--- src/rtl/glb_sched_pkg.sv ---
// Shared types and constants for the GLB stream scheduler and its picker.
package glb_sched_pkg;

  localparam int GLB_BEAT_W = 17;

  typedef enum logic [2:0] {
    IDLE,
    WAIT,
    ARB,
    BURST,
    DONE
  } sched_state_t;

endpackage

--- src/rtl/glb_stream_sched_rr_pick.sv ---
// Rotating-priority picker: returns the first asserted req at or after ptr,
// wrapping past N-1 back to 0. Purely combinational.
module rr_pick #(
  parameter int N  = 4,
  parameter int IW = (N > 1) ? $clog2(N) : 1
) (
  input  logic [N-1:0]  req,
  input  logic [IW-1:0] ptr,
  output logic          found,
  output logic [IW-1:0] idx
);

  logic [IW-1:0] cand;

  // Walk from the farthest candidate back toward ptr so the nearest one wins.
  always_comb begin
    found = 1'b0;
    idx   = '0;
    cand  = '0;
    for (int k = N - 1; k >= 0; k--) begin
      cand = IW'((int'(ptr) + k) % N);
      if (req[cand]) begin
        found = 1'b1;
        idx   = cand;
      end
    end
  end

endmodule

--- src/rtl/glb_stream_sched.sv ---
// Round-robin scheduler sharing one GLB-to-fabric write channel among NUM_SRC
// stream sources, with a post-flush start delay and bounded bursts.
//
// state | meaning
// IDLE  | parked until flush falls
// WAIT  | start-delay down-counter running to terminal count
// ARB   | one-cycle pick of the next valid, unfinished source
// BURST | granted source drives the channel for up to BURST_LEN beats
// DONE  | every source finished; all_done held until flush
module glb_stream_sched
  import glb_sched_pkg::*;
#(
  parameter int NUM_SRC     = 4,
  parameter int BURST_LEN   = 8,
  parameter int START_DELAY = 3,
  localparam int ID_W       = $clog2(NUM_SRC)
) (
  input  logic                          clk,
  input  logic                          rst_n,
  input  logic                          flush,
  input  logic [NUM_SRC*GLB_BEAT_W-1:0] src_data,
  input  logic [NUM_SRC-1:0]            src_valid,
  input  logic [NUM_SRC-1:0]            src_done,
  output logic [NUM_SRC-1:0]            src_ready,
  output logic [GLB_BEAT_W-1:0]         out_data,
  output logic                          out_valid,
  input  logic                          out_ready,
  output logic [ID_W-1:0]               grant_id,
  output logic                          all_done
);

  localparam logic [7:0]      LAST_BEAT = 8'(BURST_LEN - 1);
  localparam logic [3:0]      DLY_LOAD  = 4'(START_DELAY);
  localparam logic [ID_W-1:0] LAST_ID   = ID_W'(NUM_SRC - 1);

  sched_state_t state, state_nxt;

  logic                  flush_q;
  logic [3:0]            dly_cnt;
  logic [7:0]            beat_cnt;
  logic [ID_W-1:0]       rr_ptr;
  logic [ID_W-1:0]       grant_q;
  logic [ID_W-1:0]       grant_inc;
  logic [NUM_SRC-1:0]    req;
  logic                  pick_found;
  logic [ID_W-1:0]       pick_idx;
  logic [GLB_BEAT_W-1:0] data_arr [NUM_SRC];
  logic                  cur_done;
  logic                  beat;
  logic                  burst_end;

  // Finished sources are masked out so they can never win arbitration.
  assign req = src_valid & ~src_done;

  rr_pick #(
    .N  (NUM_SRC),
    .IW (ID_W)
  ) u_pick (
    .req   (req),
    .ptr   (rr_ptr),
    .found (pick_found),
    .idx   (pick_idx)
  );

  always_comb begin
    for (int i = 0; i < NUM_SRC; i++) begin
      data_arr[i] = src_data[GLB_BEAT_W*i +: GLB_BEAT_W];
    end
  end

  assign cur_done  = src_done[grant_q];
  assign grant_inc = (grant_q == LAST_ID) ? '0 : grant_q + ID_W'(1);
  assign grant_id  = grant_q;
  assign all_done  = (state == DONE);

  // src_done on the granted source kills the handshake in the same cycle,
  // so a beat coinciding with done is dropped rather than half-delivered.
  always_comb begin
    state_nxt = state;
    out_data  = '0;
    out_valid = 1'b0;
    src_ready = '0;
    beat      = 1'b0;
    burst_end = 1'b0;
    case (state)
      IDLE: begin
        if (flush_q && !flush) state_nxt = WAIT;
      end
      WAIT: begin
        if (dly_cnt == 4'd0) state_nxt = ARB;
      end
      ARB: begin
        if (pick_found)     state_nxt = BURST;
        else if (&src_done) state_nxt = DONE;
      end
      BURST: begin
        out_data = data_arr[grant_q];
        if (!cur_done && !flush) begin
          out_valid          = src_valid[grant_q];
          src_ready[grant_q] = out_ready;
        end
        beat      = out_valid & out_ready;
        burst_end = cur_done | (beat & (beat_cnt == LAST_BEAT));
        if (burst_end) state_nxt = ARB;
      end
      DONE: begin
        state_nxt = DONE;
      end
      default: begin
        state_nxt = IDLE;
      end
    endcase
    if (flush) state_nxt = IDLE;
  end

  always_ff @(posedge clk or negedge rst_n) begin
    if (!rst_n) begin
      state <= IDLE;
    end else begin
      state <= state_nxt;
    end
  end

  always_ff @(posedge clk or negedge rst_n) begin
    if (!rst_n) begin
      flush_q  <= 1'b0;
      dly_cnt  <= '0;
      beat_cnt <= '0;
      rr_ptr   <= '0;
      grant_q  <= '0;
    end else begin
      flush_q <= flush;
      if (flush) begin
        dly_cnt  <= '0;
        beat_cnt <= '0;
        rr_ptr   <= '0;
      end else begin
        case (state)
          IDLE: begin
            if (state_nxt == WAIT) dly_cnt <= DLY_LOAD;
          end
          WAIT: begin
            if (dly_cnt != 4'd0) dly_cnt <= dly_cnt - 4'd1;
          end
          ARB: begin
            if (pick_found) begin
              grant_q  <= pick_idx;
              beat_cnt <= '0;
            end
          end
          BURST: begin
            if (burst_end)  rr_ptr   <= grant_inc;
            else if (beat)  beat_cnt <= beat_cnt + 8'd1;
          end
          default: begin
          end
        endcase
      end
    end
  end

endmodule

--- config.mk ---
export PLATFORM = asap7
export DESIGN_NAME = glb_stream_sched
export DESIGN_NICKNAME = d
export VERILOG_FILES = /design/src/rtl/glb_sched_pkg.sv /design/src/rtl/glb_stream_sched_rr_pick.sv /design/src/rtl/glb_stream_sched.sv
export SDC_FILE = /design/constraint.sdc
export NUM_CORES = 1
export LEC_CHECK = 0
export ABC_AREA = 1
export BUFFER_PORTS_ARGS = -buffer_cell BUFx4_ASAP7_75t_R
export CAP_MARGIN = 25
export CORE_UTILIZATION = 51
export CORNER = BC
export DETAILED_ROUTE_END_ITERATION = 16
export PLACE_DENSITY = 0.85
export SETUP_SLACK_MARGIN = 20.0
export SKIP_CTS_REPAIR_TIMING = 1
export SLEW_MARGIN = 10
export SYNTH_ARGS = -nofsm -noshare
export SYNTH_HDL_FRONTEND = slang
export SYNTH_SLANG_ARGS = --single-unit
export TNS_END_PERCENT = 100
--- constraint.sdc ---
# times in ps, capacitances in fF
create_clock -name clk -period 300 [get_ports clk]
set_clock_uncertainty 5 [all_clocks]
set_input_delay 75 -clock clk [delete_from_list [all_inputs] [get_ports clk]]
set_output_delay 75 -clock clk [all_outputs]
set_load 0.5 [all_outputs]
# Word-level counts from Yosys, hierarchy flattened
# Cells that the tools add are included.
# op_classes
n_addsub	6
n_mul	0
n_div	0
order_cmp	7
n_eq_ne	12
shift	0
muxes	53
bitwise_logic	8
reduce_logical	17
# op_table
cell	n
17-bit two-way mux	3
17-bit binary-select mux with 2-bit select	1
8-bit two-way mux	4
4-bit two-way mux	5
3-bit two-way mux	6
1-bit two-way mux	16
2-bit two-way mux	8
8-bit case mux with 2 select lines	1
2-bit by 3-bit < comparator with 1-bit output (second input constant)	5
3-bit != test (second input constant)	5
3-bit case mux with 5 select lines	1
1-bit binary-select mux with 2-bit select	6
8-bit by 1-bit adder with 8-bit output (second input constant)	1
4-bit bitwise AND	2
8-bit by 3-bit equality test with 1-bit output (second input constant)	1
4-bit case mux with 2 select lines	1
4-bit AND reduction	2
3-bit by 1-bit equality test with 1-bit output (second input constant)	2
3-bit by 2-bit equality test with 1-bit output (second input constant)	2
3-bit AND reduction	2
3-bit nonzero test	2
2-bit by 1-bit adder with 2-bit output (second input constant)	2
2-bit adder (second input constant)	2
4-bit logical NOT	1
other kinds (17)	22
# totals
regBits	20
latch_bits	0
mem_bits_rw	0
mem_bits_ro	0
input_bits	80
out_inout_bits	25
mem_count	0

# Depth between registers and ports, before layout
# depth
ltp_word	16
ltp_mapped	11

# By module
# Synthesis repeated with hierarchy kept, for this count alone.
# unflattened
hier_cells	318
area_unflattened_um2	38.141
# by_module_without_submodules
mod	instances	cells_per_inst	area_each_um2	seq_area_each_um2
glb_stream_sched	1	270	33.578	7.582
rr_pick	1	48	4.564	0.000

# Least setup slack after synthesis
# OpenSTA, ideal clock, no wires.
# synth_timing
path_type	flip-flop to output port
startpoint	register grant_q[0] (netlist: grant_id[0])
endpoint	output port out_data[7]
t_arrival_ps	162.6
t_required_ps	220.0
slack_ps	57.4
stages_incl_launch_ff	7
path_cell_list	DFFASRHQNx1 BUFx6f NAND2x1 INVx1 BUFx2 AO22x1 OA21x2
# synth_between
elab_chain_len	5
# synth_lines
item	line_no	source
start, declared	glb_stream_sched.sv:42	logic [ID_W-1:0] grant_q;
start signal, assigned	glb_stream_sched.sv:147	grant_q <= pick_idx;
2-bit inverter with 3-bit output (not written as such)	glb_stream_sched.sv:97	out_data = data_arr[grant_q];
17-bit binary-select mux with 2-bit select	glb_stream_sched.sv:97	
17-bit two-way mux (not written as such) (2 in series)	glb_stream_sched.sv:97	
17-bit two-way mux	glb_stream_sched.sv:85	case (state)
end, declared	glb_stream_sched.sv:25	output logic [GLB_BEAT_W-1:0] out_data,
# Every way passes these cells. The select of a mux whose other input is x is not followed.

# Worst setup path after layout
# layout_timing
startpoint	register grant_q[0] (netlist: grant_id[0])
endpoint	output port out_data[15]
# The elaborated chain is that of the path after synthesis.

==> results.sh <==
export IMPL_run_status="finished, final reports clean"
export IMPL_syn_area_um2=34.96
export IMPL_gr_usage_all_layers_pct=10.19
export IMPL_synth_cells=279
export IMPL_drt_iter0_markers=71
export IMPL_dpl_hpwl_um=724.8
export IMPL_path_clk_slew_ps=25
export IMPL_grt_pass1_vias=2714
export IMPL_portBuffers=104
export IMPL_route_detailed_drc=0
export IMPL_yosysSeqAreaShare_pct=21.68
export IMPL_end_kind="output port"
export IMPL_min_from="dly_cnt[3]"
export IMPL_placed_cells=453
export IMPL_postLayoutCellArea_um2=49.06
export IMPL_clkLatencyLatePin_ps=34
export IMPL_max_freq_mhz=3606
export IMPL_fin_util_pct=73.79
export IMPL_multi_input_area_um2=24.80
export IMPL_die_y_um=10.28
export IMPL_r2r_start="rr_ptr[0]"
export IMPL_syn_area_per_cell_um2=0.1253
export IMPL_rr_worst_depth=10
export IMPL_critPathKind="reg2out"
export IMPL_routed_wl_um=901
export IMPL_finalNonFillerCells=465
export IMPL_numCtsBuffers=3
export IMPL_ys_ff_latch=20
export IMPL_yosys_warnings=1
export IMPL_slowest_stage="DFFASRHQNx1"
export IMPL_finalNetCount=486
export IMPL_min_period_ps=277.3
export IMPL_yosysTopAreaCell="DFFASRHQNx1"
export IMPL_die_area_um2=105.7
export IMPL_rows=30
export IMPL_core_area_um2=66.48
export IMPL_wl_per_cell_um=1.938
export IMPL_grt_max_degree=21
export IMPL_grt_overflow=0
export IMPL_async_flop_share_pct=100.0
export IMPL_power_per_cell_area_mw_per_mm2=10190
export IMPL_grt_pass1_wl_um=1420
export IMPL_slew_violations=0
export IMPL_slowest_delay_ps=45
export IMPL_hp_class="reg2reg"
export IMPL_reg2reg_to="beat_cnt[0]"
export IMPL_firstDrtPassIters=3
export IMPL_syn_to_final_growth_pct=40.32
export IMPL_tightest_slew_ps=93.18
export IMPL_cellLeakagePower_nw=29.89
export IMPL_gp_congestion=0.5241
export IMPL_hold_path_endpoint="dly_cnt[3]"
export IMPL_ios=105
export IMPL_synth_flop_cell="DFFASRHQNx1"
export IMPL_htree_levels=1
export IMPL_period_share_pct=92.44
export IMPL_synth_top_area_share_pct=21.68
export IMPL_drive_gt1_share_pct=46.42
export IMPL_detail_route_antenna_nets=0
export IMPL_cts_root_buf="BUFx2"
export IMPL_tns_ps=0
export IMPL_hold_depth=1
export IMPL_crit_arrival_ps=197
export IMPL_hold_viol=0
export IMPL_crit_chain="BUFx6f > BUFx3 > NOR2x2 > AO22x1 > OA21x2 > BUFx4"
export IMPL_fillers=359
export IMPL_clock_path_buffers=2
export IMPL_path_max_fanout=18
export IMPL_yosysUniqueCellTypes=32
export IMPL_start_kind="flop"
export IMPL_num_antenna_cells=0
export IMPL_die_w_um=10.28
export IMPL_vias=3098
export IMPL_ff_latch_area_um2=7.582
export IMPL_cap_viol_max_count=0
export IMPL_slew_limit_headroom_pct=70.88
export IMPL_cts_sinks=20
export IMPL_timing_reg2reg_setup_slack_ps=49
export IMPL_cts_tree="done"
export IMPL_rsz0062_at_grt="true"
export IMPL_cp_required_ps=220
export IMPL_placed_area_um2=47.15
export IMPL_synth_area_leaders="DFFASRHQNx1 22%, AO22x1 13%, OAI21x1 7.0%, NAND2x1 6.5%, AOI21x1 6.0%"
export IMPL_setup_viol=0
export IMPL_initial_core_util_pct=52.59
export IMPL_peakVddDrop_uv=2809
export IMPL_vias_per_cell=6.662
==> stage by stage <==
step	worst slack (ps)	hold WS, ps	total power [mW]
2_1_floorplan	57.41	30.60	0.3267
3_3_place_gp	34.28	32.14	0.3870
3_5_place_dp	31.26	32.76	0.3894
4_1_cts	-1.466	32.89	0.4484
5_1_grt	17.62	33.29	0.5176
6_report	22.68	32.58	0.5000
==> placed cells by master, fill, tap and decap left out <==
cell / count
BUFx8: 1
AO21x1: 6
INVx1: 26
BUFx3: 8
NOR3x2: 1
AND3x2: 1
TIEHIx1: 20
NOR3x1: 1
BUFx2: 3
NAND2x2: 15
BUFx4: 105
NAND2x1: 23
NOR2x1: 12
AO31x2: 1
AND4x1: 1
AND3x4: 1
BUFx6f: 1
AO22x1: 35
AO32x1: 1
NAND3x1: 13
INVx8: 3
XOR2x2: 3
OA21x2: 19
DFFASRHQNx1: 20
OR5x1: 2
INVx2: 2
OR2x2: 1
INVx3: 2
NOR2x2: 8
BUFx12f: 1
AOI21x1: 18
OAI21x1: 21
AND2x2: 11
AND2x4: 1
AND3x1: 18
==> kinds of logic after synthesis <==
logic type / Yosys count / share of synthesized area, %
and+or+nand+nor: 109 / 34.03
AOI/OAI and AO/OA: 101 / 34.20
buffers and inverters: 45 / 8.590
DFF: 20 / 21.68
xor gates and xnor gates: 3 / 1.376
other: 1 / 0.1251
==> per-layer routing <==
layer,routed length [µm],vias up,GRT usage (%)
M1,-,1203,-
M2,349,1632,26.24
M3,395,241,18.42
M4,142,22,3.443
M5,14,0,1.597
M6,0,0,0
M7,0,-,0
==> cell type report <==
| class | count | share of cell area (%) |
|---|---|---|
| clock buffers | 4 | 0.8024 |
| inverters | 33 | 3.744 |
| multi-input cells | 213 | 50.55 |
| flip-flops and latches | 20 | 15.45 |
| well taps | 60 | 3.566 |
| tie cells | 20 | 1.783 |
| repair buffers | 115 | 24.10 |
==> Yosys cell counts, types with 2 or more instances <==
cell type and number:
NAND2x1 26, INVx8 2, DFFASRHQNx1 20, NOR2x1 14, AOI21x1 18, NAND2x2 12
OAI21x1 21, BUFx6f 2, NOR2x2 6, AO21x1 6, OR5x1 2, INVx3 2
INVx2 2, XOR2x2 3, OA21x2 19, INVx1 27, AND2x2 12, NAND3x1 13
AO22x1 35, AND3x1 19, BUFx2 7
==> critical path, delay by kind of cell (launching register included) <==
kind | cells | cell delay, ps
buffers and inverters | 3 | 50
AO/OA/AOI/OAI | 2 | 45
AND/OR/NAND/NOR | 1 | 18
flip-flops | 1 | 45
==> worst max path at each step <==
stage / startpoint / end / cells after the start
3_5_place_dp: flush / beat_cnt[3] / 7
3_3_place_gp: flush / beat_cnt[7] / 7
2_1_floorplan: grant_id[0] / out_data[7] / 6
6_report: grant_id[0] / out_data[15] / 6
4_1_cts: state[0] / out_valid / 4
5_1_grt: grant_id[0] / out_data[14] / 6
==> report_power, final <==
| part | internal [mW] | switching (mW) | leakage (nW) |
|---|---|---|---|
| clock network | 0.0286 | 0.0310 | 0.283 |
| registers | 0.0726 | 0.00824 | 2.05 |
| logic | 0.170 | 0.190 | 27.6 |
==> sequential cells by signal, summed over array words and instances (netlist names) <==
register	cells
beat_cnt	8
dly_cnt	4
state	3
grant_id	2
rr_ptr	2
flush_q	1
Note: power is estimated with default switching activity, not from simulation.
